File: src/rtl/mod_updown_counter.sv
// Loadable up/down counter with a programmable modulus.
// It can either wrap or saturate at the ends of its range.
// Its terminal-count output (tc) can drive the enable of the next counter in a chain.
// q drives the binary-to-BCD display path directly.
module mod_updown_counter #(
  parameter int WIDTH    = 8,
  parameter int MODULUS  = 256,
  parameter bit SATURATE = 1'b0
) (
  input  logic             clk,
  input  logic             rst_n,
  input  logic             load_n,
  input  logic             en,
  input  logic             up,
  input  logic [WIDTH-1:0] d,
  output logic [WIDTH-1:0] q,
  output logic             tc,
  output logic             wrap,
  output logic             sat
);

  // Largest legal count. MODULUS <= 2**WIDTH, so this value always fits in WIDTH bits.
  localparam logic [WIDTH-1:0] MAX_VAL = WIDTH'(MODULUS - 1);
  localparam logic [WIDTH-1:0] ONE     = WIDTH'(1);

  logic [WIDTH-1:0] count_q, count_d;
  logic             wrap_q, wrap_d;
  logic             sat_q, sat_d;
  logic             at_max, at_min;

  // The range-end tests look at the current count before any increment.
  // Because of this, the WIDTH-bit arithmetic never overflows visibly.
  assign at_max = (count_q == MAX_VAL);
  assign at_min = (count_q == '0);

  // Next-state logic. Priority order is load, then count, then hold.
  always_comb begin
    count_d = count_q;
    wrap_d  = 1'b0;
    if (!load_n) begin
      count_d = (d > MAX_VAL) ? MAX_VAL : d;
    end else if (en) begin
      if (up) begin
        if (!at_max) begin
          count_d = count_q + ONE;
        end else if (!SATURATE) begin
          count_d = '0;
          wrap_d  = 1'b1;
        end
      end else begin
        if (!at_min) begin
          count_d = count_q - ONE;
        end else if (!SATURATE) begin
          count_d = MAX_VAL;
          wrap_d  = 1'b1;
        end
      end
    end
    // sat is based on the new count, so it rises in the same cycle q reaches a range end.
    sat_d = SATURATE & ((count_d == MAX_VAL) | (count_d == '0));
  end

  // State registers. They clear asynchronously on reset.
  always_ff @(posedge clk or negedge rst_n) begin
    if (!rst_n) begin
      count_q <= '0;
      wrap_q  <= 1'b0;
      sat_q   <= 1'b0;
    end else begin
      count_q <= count_d;
      wrap_q  <= wrap_d;
      sat_q   <= sat_d;
    end
  end

  assign q    = count_q;
  assign wrap = wrap_q;
  assign sat  = sat_q;
  // tc is combinational so that the next stage in a chain advances on the same edge.
  assign tc   = en & load_n & (up ? at_max : at_min);

endmodule

File: config.mk
export PLATFORM = ihp-sg13g2
export DESIGN_NAME = mod_updown_counter
export DESIGN_NICKNAME = d
export VERILOG_FILES = /design/src/rtl/mod_updown_counter.sv
export SDC_FILE = /design/constraint.sdc
export NUM_CORES = 1
export LEC_CHECK = 0
export ABC_AREA = 1
export BUFFER_PORTS_ARGS = -buffer_cell sg13g2_buf_2
export CAP_MARGIN = 15
export CORE_AREA = 22 22 85 88
export DETAILED_ROUTE_END_ITERATION = 12
export DIE_AREA = 0 0 107 110
export GPL_TIMING_DRIVEN = 0
export SLEW_MARGIN = 20
export SYNTH_ARGS = -nofsm -noshare
export SYNTH_HDL_FRONTEND = slang
export SYNTH_SLANG_ARGS = --single-unit
File: constraint.sdc
create_clock -name clk -period 0.89 [get_ports clk]
set_input_delay 0.178 -clock clk [delete_from_list [all_inputs] [get_ports clk]]
set_output_delay 0.178 -clock clk [all_outputs]
set_load 0.01 [all_outputs]
==> metrics.cfg, run 1 <==
[routing]
drcViolationCount=0
wl_metal4_um=36
dr.pass1.iters=4
vias=612
metal2_length_mm=1.535
routed_wl_mm=2.696
wire_per_inst_um=22.85
viasPerCell=5.186
route.metal3.wl_mm=1.124
drtIter0Drc=14
ant_nets=0

[sta]
finalWorstSetupSlack_ns=-0.1533
max-slew-margin-rel_pct=89.59
fin_skew_ns=0.003945
finalMaxSlewViolations=0
drv_fanout=0
fmax_ghz=0.9585
worstMarginPinSlew_ns=0.2609
rsz0062_at_grt=yes
finalCritPeriodShare_pct=117.2
fin_crit_ns=1.043
setup_viol=2
setup-tns-final_ns=-0.1622
finalHoldViolations=0

[layout]
diodes=0
fin_area_um2=1433
fillerInstances=280
layout_common_cells=buf_2 (26), nand2_1 (17), buf_1 (12), nand3_1 (10), dfrbpq_2 (7)
final_cells=118
layout-drive-gt1-share_pct=39.83
final_common_cell=buf_2
syn2layout_area_growth_pct=32.55
final_nets=132

[floorplanning]
core_um2=4041
num_io_pins=24
dieArea_um2=11770
fp.dieH_um=110
tapCellCount=0
initial_core_util_pct=26.76
die_width_um=107
row_count=17

[grt]
grt_max_degree=9
grt_overflow=0
grt_use_total_pct=3.361
grt_pass1_wl_mm=4.233
grt_pass1_vias=640
antenna_found_initial=0

[clock_tree]
tritoncts=built
cts_htree_levels=1
clockBufferDepth=2
clk_latency_ns=0.16
clkSinkCount=9
clk_pin_slew_ns=0.06
cts_buffers=3
root_buffer=buf_2

[yosys]
syn-instance-count=80
synth.avg_cell_area_um2=13.52
ys_seq_elements=9
netlist_area_um2=1081
ys.warnings.count=1
syn-num-nets=93
yosysUniqueCellTypes=17
seq_area_frac_synth_pct=40.78

[worst_setup_path]
worstSetupEndpoint=tc
r2r-start=q[1]
reg2reg_depth=8
r2r-end=q[6]
startpoint_type=flop
critPathCaptureType=output port
critPathMaxFanout=4
reg2reg_slack_ns=-0.01
critical_path_class=reg2out
cp.required_ns=0.71
cp_data_arrival_time_ns=0.87
startpoint=q[1]

[run_status]
status=finished with violations
violations=setup timing

[placed_design]
place_ws_ns=-0.1496
portBuffers=22
dpl-instance-area_um2=1303
placed_cells=104
hpwl_mm=2.027
place_congestion=0.4821

[power_and_ir_drop]
powerDensity_nw_per_um2=708.4
max-vdd-ir-drop_uv=4515
leakage_nw=167.4
power_w=0.001015

[hold_path]
min_path_type=in2async

[job]
cap_violations=0

-- worst min-delay path by stage --
stage | start | end | depth (start not counted)
floorplan | rst_n | q[0] | 0
global placement | q[4] | q[4] | 2
detailed placement | q[4] | q[4] | 2
CTS | rst_n | wrap | 1
global route | rst_n | wrap | 1
finish | rst_n | wrap | 1
-- critical path: stages (launching register included) --
cell	delay, ns
dfrbpq_2	0.22
nor3_2	0.13
nand2_2	0.07
nand2_2	0.05
nand2_2	0.05
nor3_2	0.08
buf_2	0.11
-- cell type report --
type | count | area, um2 | area share, %
Sequential cell | 9 | 453.6 | 31.65
Timing Repair Buffer | 34 | 288.5 | 20.13
Buffer | 1 | 7.258 | 0.5063
Clock inverter | 1 | 5.443 | 0.3797
Multi-Input combinational cell | 62 | 602.4 | 42.03
Tie cell | 1 | 7.258 | 0.5063
Clock buffer | 3 | 27.22 | 1.899
Inverter | 7 | 41.73 | 2.911
-- Yosys cell counts --
master / n / area, um2
xnor2_1: 4 / 58.06
nor3_1: 3 / 27.22
inv_1: 5 / 27.22
nor2_2: 2 / 21.77
o21ai_1: 5 / 45.36
nor2_1: 4 / 29.03
nand3_1: 10 / 90.72
nor3_2: 1 / 16.33
xor2_1: 1 / 14.52
nand2_2: 6 / 65.32
nand2_1: 17 / 123.4
buf_1: 1 / 7.258
a22oi_1: 6 / 65.09
inv_2: 2 / 14.52
dfrbpq_1: 9 / 440.9
tielo: 1 / 7.258
nand2b_1: 3 / 27.22
-- metal layers --
metal   global-route usage (%)  part of all wire, %  vias up
Metal5                       0                    0        -
Metal4                       0                  1.3        0
Metal3                   4.904                   42        8
Metal2                   8.987                   57      258
Metal1                       -                    -      346
-- logic make-up (layout without fill, tap and decap cells) --
logic type	count (synthesis)	in the layout	share of synthesized area, %
AO/OA/AOI/OAI	11	11	10.22
XOR/XNOR	5	5	6.713
buffers and inverters	8	46	4.531
flip-flops	9	9	40.78
other	1	1	0.6713
AND/OR/NAND/NOR	46	46	37.09
-- repair_timing --
action	4_1_cts	5_1_grt
pin swaps	3	0
cloned	0	0
resized for setup	8	2
setup buffers	10	0
hold buffers	0	0
setup endpoints to repair	3	7
-- per-stage QoR --
step           hold WS [ns]  utilization (%)
2_1_floorplan        0.2750                -
3_3_place_gp         0.3195            31.88
3_5_place_dp         0.3271            32.24
4_1_cts              0.1735            35.38
5_1_grt              0.1606            35.47
6_report             0.1768            35.47
-- where the power goes --
part / internal (W) / total, W / switching (W)
clock network: 0.0000707 / 0.000170 / 0.0000990
logic: 0.0000993 / 0.000219 / 0.000120
registers: 0.000598 / 0.000627 / 0.0000287
total: 0.000768 / 0.00102 / 0.000247
-- flip-flops by register name, indices dropped and copies added (netlist names) --
name,count
wrap,1
q,8
Note: power is estimated with default switching activity, not from simulation.
==> run 2, diff against run 1 <==
--- a/config.mk
+++ b/config.mk
@@ -11,2 +11,3 @@
 export CORE_AREA = 22 22 85 88
+export CTS_BUF_LIST = sg13g2_buf_8 sg13g2_buf_16
 export DETAILED_ROUTE_END_ITERATION = 12
--- a/constraint.sdc
+++ b/constraint.sdc
@@ -3,2 +3,2 @@
 set_output_delay 0.178 -clock clk [all_outputs]
-set_load 0.01 [all_outputs]
+set_load 0.05 [all_outputs]
==> run 2 against run 1 <==
Via count increased by 9.8%. Routed wire length increased by 12%. The flow still finishes with violations (setup timing). Core utilization increased by 2.8 points. Clock-buffer cell count unchanged. Non-clock buffer count increased by 6. Combinational power increased by 33%. Global-route usage increased by 0.22 points. Power increased by 28%. Register-to-register slack got worse by 0.11 ns. Sequential cell count unchanged.
==> metrics.cfg, run 2 (synthesized netlist as in run 1, its figures left out) <==
[run_status]
status=finished with violations  ; unchanged
violations=setup timing  ; unchanged

[power_and_ir_drop]
power.share.clock_pct=28.4  ; was 16.7%
max-vdd-ir-drop_uv=8469  ; was 4515 uV
leakage_nw=161.6  ; was 167.4 nW
powerDensity_nw_per_um2=840.0  ; was 708.4 nW/um2
pwr-share-comb_pct=22.5  ; was 21.6%
p_sw_share_pct=26.10  ; was 24.37%
seqPwrFrac_pct=49.1  ; was 61.7%
internal_power_w=0.0009605  ; was 0.0007678 W
power.switching_w=0.0003393  ; was 0.0002474 W
power_w=0.001300  ; was 0.001015 W

[hold_path]
min_path_type=in2async  ; unchanged

[worst_setup_path]
cp_data_arrival_time_ns=0.86  ; was 0.87 ns
r2r-start=q[1]  ; unchanged
critPathCaptureType=output port  ; unchanged
reg2reg_slack_ns=-0.12  ; was -0.01 ns
critPathMaxFanout=4  ; unchanged
cp.required_ns=0.71  ; about the same
startpoint=q[3]  ; was q[1]
critical_path_class=reg2out  ; unchanged
r2r-end=q[1]  ; was q[6]
startpoint_type=flop  ; unchanged
reg2reg_depth=10  ; was 8

[grt]
antenna_found_initial=0  ; unchanged
grt_pass1_vias=679  ; was 640
grt_overflow=0  ; unchanged
grt_use_total_pct=3.576  ; was 3.361%
grt_max_degree=9  ; unchanged
grt_pass1_wl_mm=4.435  ; was 4.233 mm

[routing]
wire_per_inst_um=24.26  ; was 22.85 um
drtIter0Drc=52  ; was 14
vias=672  ; was 612
ant_nets=0  ; unchanged
dr.pass1.iters=4  ; unchanged
viasPerCell=5.419  ; was 5.186
routed_wl_mm=3.008  ; was 2.696 mm
drcViolationCount=0  ; unchanged

[sta]
finalWorstSetupSlack_ns=-0.1479  ; was -0.1533 ns
finalHoldViolations=0  ; unchanged
finalCritPeriodShare_pct=116.6  ; was 117.2%
max-slew-margin-rel_pct=89.88  ; was 89.59%
setup_viol=6  ; was 2
worstMarginPinSlew_ns=0.2537  ; was 0.2609 ns
fin_crit_ns=1.038  ; was 1.043 ns
rsz0062_at_grt=yes  ; unchanged
fmax_ghz=0.9634  ; was 0.9585 GHz
finalMaxSlewViolations=0  ; unchanged
fin_skew_ns=0.00009773  ; was 0.003945 ns
drv_fanout=0  ; unchanged

[layout]
final_nets=138  ; was 132
layout-drive-gt1-share_pct=37.10  ; was 39.83%
syn2layout_area_growth_pct=43.12  ; was 32.55%
layout_common_cells=buf_2 (21), buf_1 (18), nand2_1 (17), nand3_1 (10)  ; was buf_2 (26), nand2_1 (17), buf_1 (12), nand3_1 (10), dfrbpq_2 (7)
diodes=0  ; unchanged
final_common_cell=buf_2  ; unchanged
largest_reg_flops=8  ; unchanged
final_cells=124  ; was 118

[floorplanning]
initial_core_util_pct=26.76  ; unchanged
core_um2=4041  ; unchanged
num_io_pins=24  ; unchanged
dieArea_um2=11770  ; unchanged
die_width_um=107  ; unchanged
tapCellCount=0  ; unchanged
fp.dieH_um=110  ; unchanged
row_count=17  ; unchanged

[placed_design]
placed_cells=104  ; unchanged
place_congestion=0.4868  ; was 0.4821
portBuffers=22  ; unchanged
hpwl_mm=2.122  ; was 2.027 mm

[clock_tree]
hold_buffers=0  ; unchanged
clkSinkCount=9  ; unchanged
clockBufferDepth=2  ; unchanged
cts_htree_levels=1  ; unchanged
root_buffer=buf_8  ; was buf_2
cts_buffers=3  ; unchanged
tritoncts=built  ; unchanged
clk_latency_ns=0.12  ; was 0.16 ns
clk_pin_slew_ns=0.03  ; was 0.06 ns

[job]
cap_violations=0  ; unchanged

## run 2: per-layer routing
metal | global-route usage, % | vias up | wire, um | share of wire, %
Metal1 | - | 361 | - | -
Metal5 | 0 | - | 0 | 0
Metal2 | 9.028 | 298 | 1668 | 55
Metal4 | 0 | 0 | 71 | 2.4
Metal3 | 5.637 | 13 | 1268 | 42
## run 2: power by group through the flow
stage,logic (W),registers [W],clock network [W]
2_1_floorplan,0.000100,0.000704,0
3_3_place_gp,0.000241,0.000641,0
3_5_place_dp,0.000249,0.000644,0
4_1_cts,0.000286,0.000636,0.000377
5_1_grt,0.000315,0.000643,0.000391
6_report,0.000292,0.000638,0.000369
## run 2: layout make-up
cell class | instances | area, um2
clock buffers | 3 | 70.76
multi-input cells | 62 | 602.4
tie cells | 1 | 7.258
plain buffers | 1 | 7.258
clock inverters | 1 | 5.443
repair buffers | 40 | 361.1
inverters | 7 | 41.73
flip-flops and latches | 9 | 451.8
fillers | 278 | 2493
## run 2: per-stage QoR
stage                     hold WS [ns]  util (%)  instance area, um2  setup TNS [ns]  worst slack [ns]
after floorplan                 0.2750         -                1098         -0.4709           -0.2581
after global placement          0.2997     32.11                1297         -0.2572           -0.2204
after detailed placement        0.3021     32.47                1312         -0.6659           -0.2472
after CTS                       0.2223     37.72                1524         -0.2518           -0.1440
after global routing            0.2211     38.30                1548         -0.8241           -0.2031
final                           0.2260     38.30                1548         -0.3625           -0.1479
## run 2: critical path, cell delays in order (launching register included)
cell,delay [ns]
dfrbpq_2,0.20
nor3_2,0.12
nand2_2,0.07
nand2_2,0.05
nand2_2,0.06
nor3_2,0.11
buf_8,0.12
## run 2: worst max-delay path by stage
stage                     cells past startpoint    to  slack, ns
after detailed placement                      7    tc      -0.25
after floorplan                               6  wrap      -0.26
after global routing                          7    tc      -0.20
after global placement                        7    tc      -0.22
final                                         6    tc      -0.15
after CTS                                     7    tc      -0.14
## run 2: repair_timing
action	CTS	global route
endpoints found under the setup margin	2	8
setup buffers	15	2
hold endpoints to repair	0	0
pin swaps	5	4
resized for setup	5	2
==> run 3, diff against run 2 <==
Settings changed: CORE_AREA 22 22 85 88 to 18 18 81 84, DIE_AREA 0 0 107 110 to 0 0 99 102, MAX_ROUTING_LAYER set to Metal4, PLACE_DENSITY set to 0.48.
==> run 3 against run 2 <==
The flow still finishes with violations (setup timing). Combinational power grew 5%. Non-clock buffer count grew 5. Clock skew grew 0.00086 ns. Critical endpoint unchanged. Largest cell class unchanged.
==> metrics.cfg, run 3 (synthesized netlist as in run 1, its figures left out) <==
[power_and_ir_drop]
p_sw_share_pct=25.17  ; was 26.10%
seqPwrFrac_pct=48.7  ; was 49.1%
leakage_nw=160.0  ; was 161.6 nW
power.switching_w=0.0003278  ; was 0.0003393 W
max-vdd-ir-drop_uv=6347  ; was 8469 uV
internal_power_w=0.0009744  ; was 0.0009605 W
pwr-share-comb_pct=23.7  ; was 22.5%
power_w=0.001302  ; was 0.001300 W
powerDensity_nw_per_um2=804.7  ; was 840.0 nW/um2
power.share.clock_pct=27.6  ; was 28.4%

[job]
cap_violations=0  ; unchanged

[routing]
routed_wl_mm=2.697  ; was 3.008 mm
vias=668  ; was 672
drcViolationCount=0  ; unchanged
wire_per_inst_um=20.91  ; was 24.26 um
viasPerCell=5.178  ; was 5.419
drtIter0Drc=66  ; was 52
ant_nets=0  ; unchanged
dr.pass1.iters=4  ; unchanged

[sta]
finalWorstSetupSlack_ns=-0.1153  ; was -0.1479 ns
setup_viol=2  ; was 6
max-slew-margin-rel_pct=90.26  ; was 89.88%
finalCritPeriodShare_pct=113.0  ; was 116.6%
fin_crit_ns=1.005  ; was 1.038 ns
finalMaxSlewViolations=0  ; unchanged
fin_skew_ns=0.0009610  ; was 0.00009773 ns
fmax_ghz=0.9947  ; was 0.9634 GHz
drv_fanout=0  ; unchanged
finalHoldViolations=0  ; unchanged
rsz0062_at_grt=yes  ; unchanged
worstMarginPinSlew_ns=0.2443  ; was 0.2537 ns

[layout]
multi_input_area_um2=622.3  ; was 602.4 um2
diodes=0  ; unchanged
final_common_cell=buf_2  ; unchanged
syn2layout_area_growth_pct=49.66  ; was 43.12%
layout-drive-gt1-share_pct=42.64  ; was 37.10%
largest_reg_flops=8  ; unchanged
layout_common_cells=buf_2 (24), buf_1 (19), nand2_1 (15), nand3_1 (10), nand2_2 (8)  ; was buf_2 (21), buf_1 (18), nand2_1 (17), nand3_1 (10)
seq_area_um2=453.6  ; was 451.8 um2
fillerInstances=254  ; was 278
fin_area_um2=1618  ; was 1548 um2
final_nets=143  ; was 138

[worst_setup_path]
critPathBufInv=1  ; unchanged
critPathCaptureType=output port  ; unchanged
cp_slowest_stage_delay_ns=0.19  ; was 0.20 ns
critical_path_class=reg2out  ; unchanged
cp_data_arrival_time_ns=0.83  ; was 0.86 ns
crit_slowest_cell=dfrbpq_2  ; unchanged
critPathMaxFanout=4  ; unchanged
startpoint_type=flop  ; unchanged
cpMostUsedCell=nand2_2  ; unchanged
path_cells=nor3_2 -> nand2_2 -> nand2_2 -> nand2_2 -> nor3_2 -> buf_8  ; unchanged
cp.required_ns=0.71  ; about the same
path_delay_family=simple AND/OR/NAND/NOR gates  ; unchanged

[grt]
top_usage_layer=Metal2  ; unchanged
use_metal2_pct=11.19  ; was 9.028%
grt_max_degree=9  ; unchanged
grt_pass1_wl_mm=4.320  ; was 4.435 mm
grt_pass1_vias=680  ; was 679
grt_overflow=0  ; unchanged
grt_use_total_pct=5.486  ; was 3.576%
metal4_usage_pct=0.2351  ; was 0%
use_metal3_pct=5.128  ; was 5.637%
antenna_found_initial=0  ; unchanged

[clock_tree]
hold_buffers=0  ; unchanged
root_buffer=buf_8  ; unchanged
clk_latency_ns=0.12  ; about the same
clk_pin_slew_ns=0.02  ; was 0.03 ns
tritoncts=built  ; unchanged
cts_buffers=3  ; unchanged
cts_htree_levels=1  ; unchanged
clockBufferDepth=2  ; unchanged
clkSinkCount=9  ; unchanged

[floorplanning]
fp.dieH_um=102  ; was 110 um
num_io_pins=24  ; unchanged
row_count=17  ; unchanged
initial_core_util_pct=26.97  ; was 26.76%
dieArea_um2=10100  ; was 11770 um2
die_width_um=99  ; was 107 um
tapCellCount=0  ; unchanged
core_um2=4010  ; was 4041 um2

[placed_design]
portBuffers=22  ; unchanged
hpwl_mm=1.944  ; was 2.122 mm
place_congestion=0.5539  ; was 0.4868
place_ws_ns=-0.2320  ; was -0.2472 ns
dpl-instance-area_um2=1312  ; unchanged

[hold_path]
min_path_type=in2async  ; unchanged

[run_status]
violations=setup timing  ; unchanged
status=finished with violations  ; unchanged

[run 3: layout make-up]
| class | count | share of cell area (%) |
|---|---|---|
| inverter | 7 | 2.578 |
| timing repair buffer | 45 | 25.34 |
| sequential | 9 | 28.03 |
| multi-input combinational | 62 | 38.45 |
| clock buffer | 3 | 4.372 |
| tie | 1 | 0.4484 |
| buffer | 1 | 0.4484 |
| clock inverter | 1 | 0.3363 |
[run 3: per-stage QoR]
step / util [%] / TNS, ns / instances / hold WS [ns]
after floorplan: - / -0.4709 / 80 / 0.2750
after global placement: 32.35 / -0.3257 / 102 / 0.3030
after detailed placement: 32.71 / -0.6160 / 104 / 0.3107
after CTS: 38.96 / -0.2363 / 127 / 0.2127
after global routing: 40.36 / -0.3250 / 129 / 0.2134
final: 40.36 / -0.1402 / 129 / 0.2168
[run 3: metal layers]
| metal | vias up | wire length [um] |
|---|---|---|
| Metal3 | 23 | 1033 |
| Metal5 | - | 0 |
| Metal4 | 0 | 158 |
| Metal1 | 372 | - |
| Metal2 | 273 | 1504 |
[run 3: what timing repair did]
action,in CTS,in global routing
endpoints found under the setup margin,1,8
cloned,0,0
setup buffers,19,5
pin swaps,6,2
resized for setup,9,8
[run 3: worst paths after layout]
path                        from  endpoint  slack [ns]  cells past startpoint
max                         q[1]        tc       -0.12                      6
max reg2reg                 q[1]      q[4]       -0.02                      8
min reg2reg                 q[6]      q[6]        0.38                      2
min in group clk            d[1]      q[1]        0.26                      3
max in group asynchronous  rst_n      q[2]        0.37                      2
min                        rst_n      q[6]        0.22                      1
[run 3: power groups by stage]
stage                     Combinational (W)  Clock (W)  Sequential, W
after floorplan                    0.000100          0       0.000704
after global placement             0.000243          0       0.000643
after detailed placement           0.000247          0       0.000646
after CTS                          0.000300   0.000375       0.000631
after global routing               0.000341   0.000396       0.000640
final                              0.000308   0.000360       0.000634
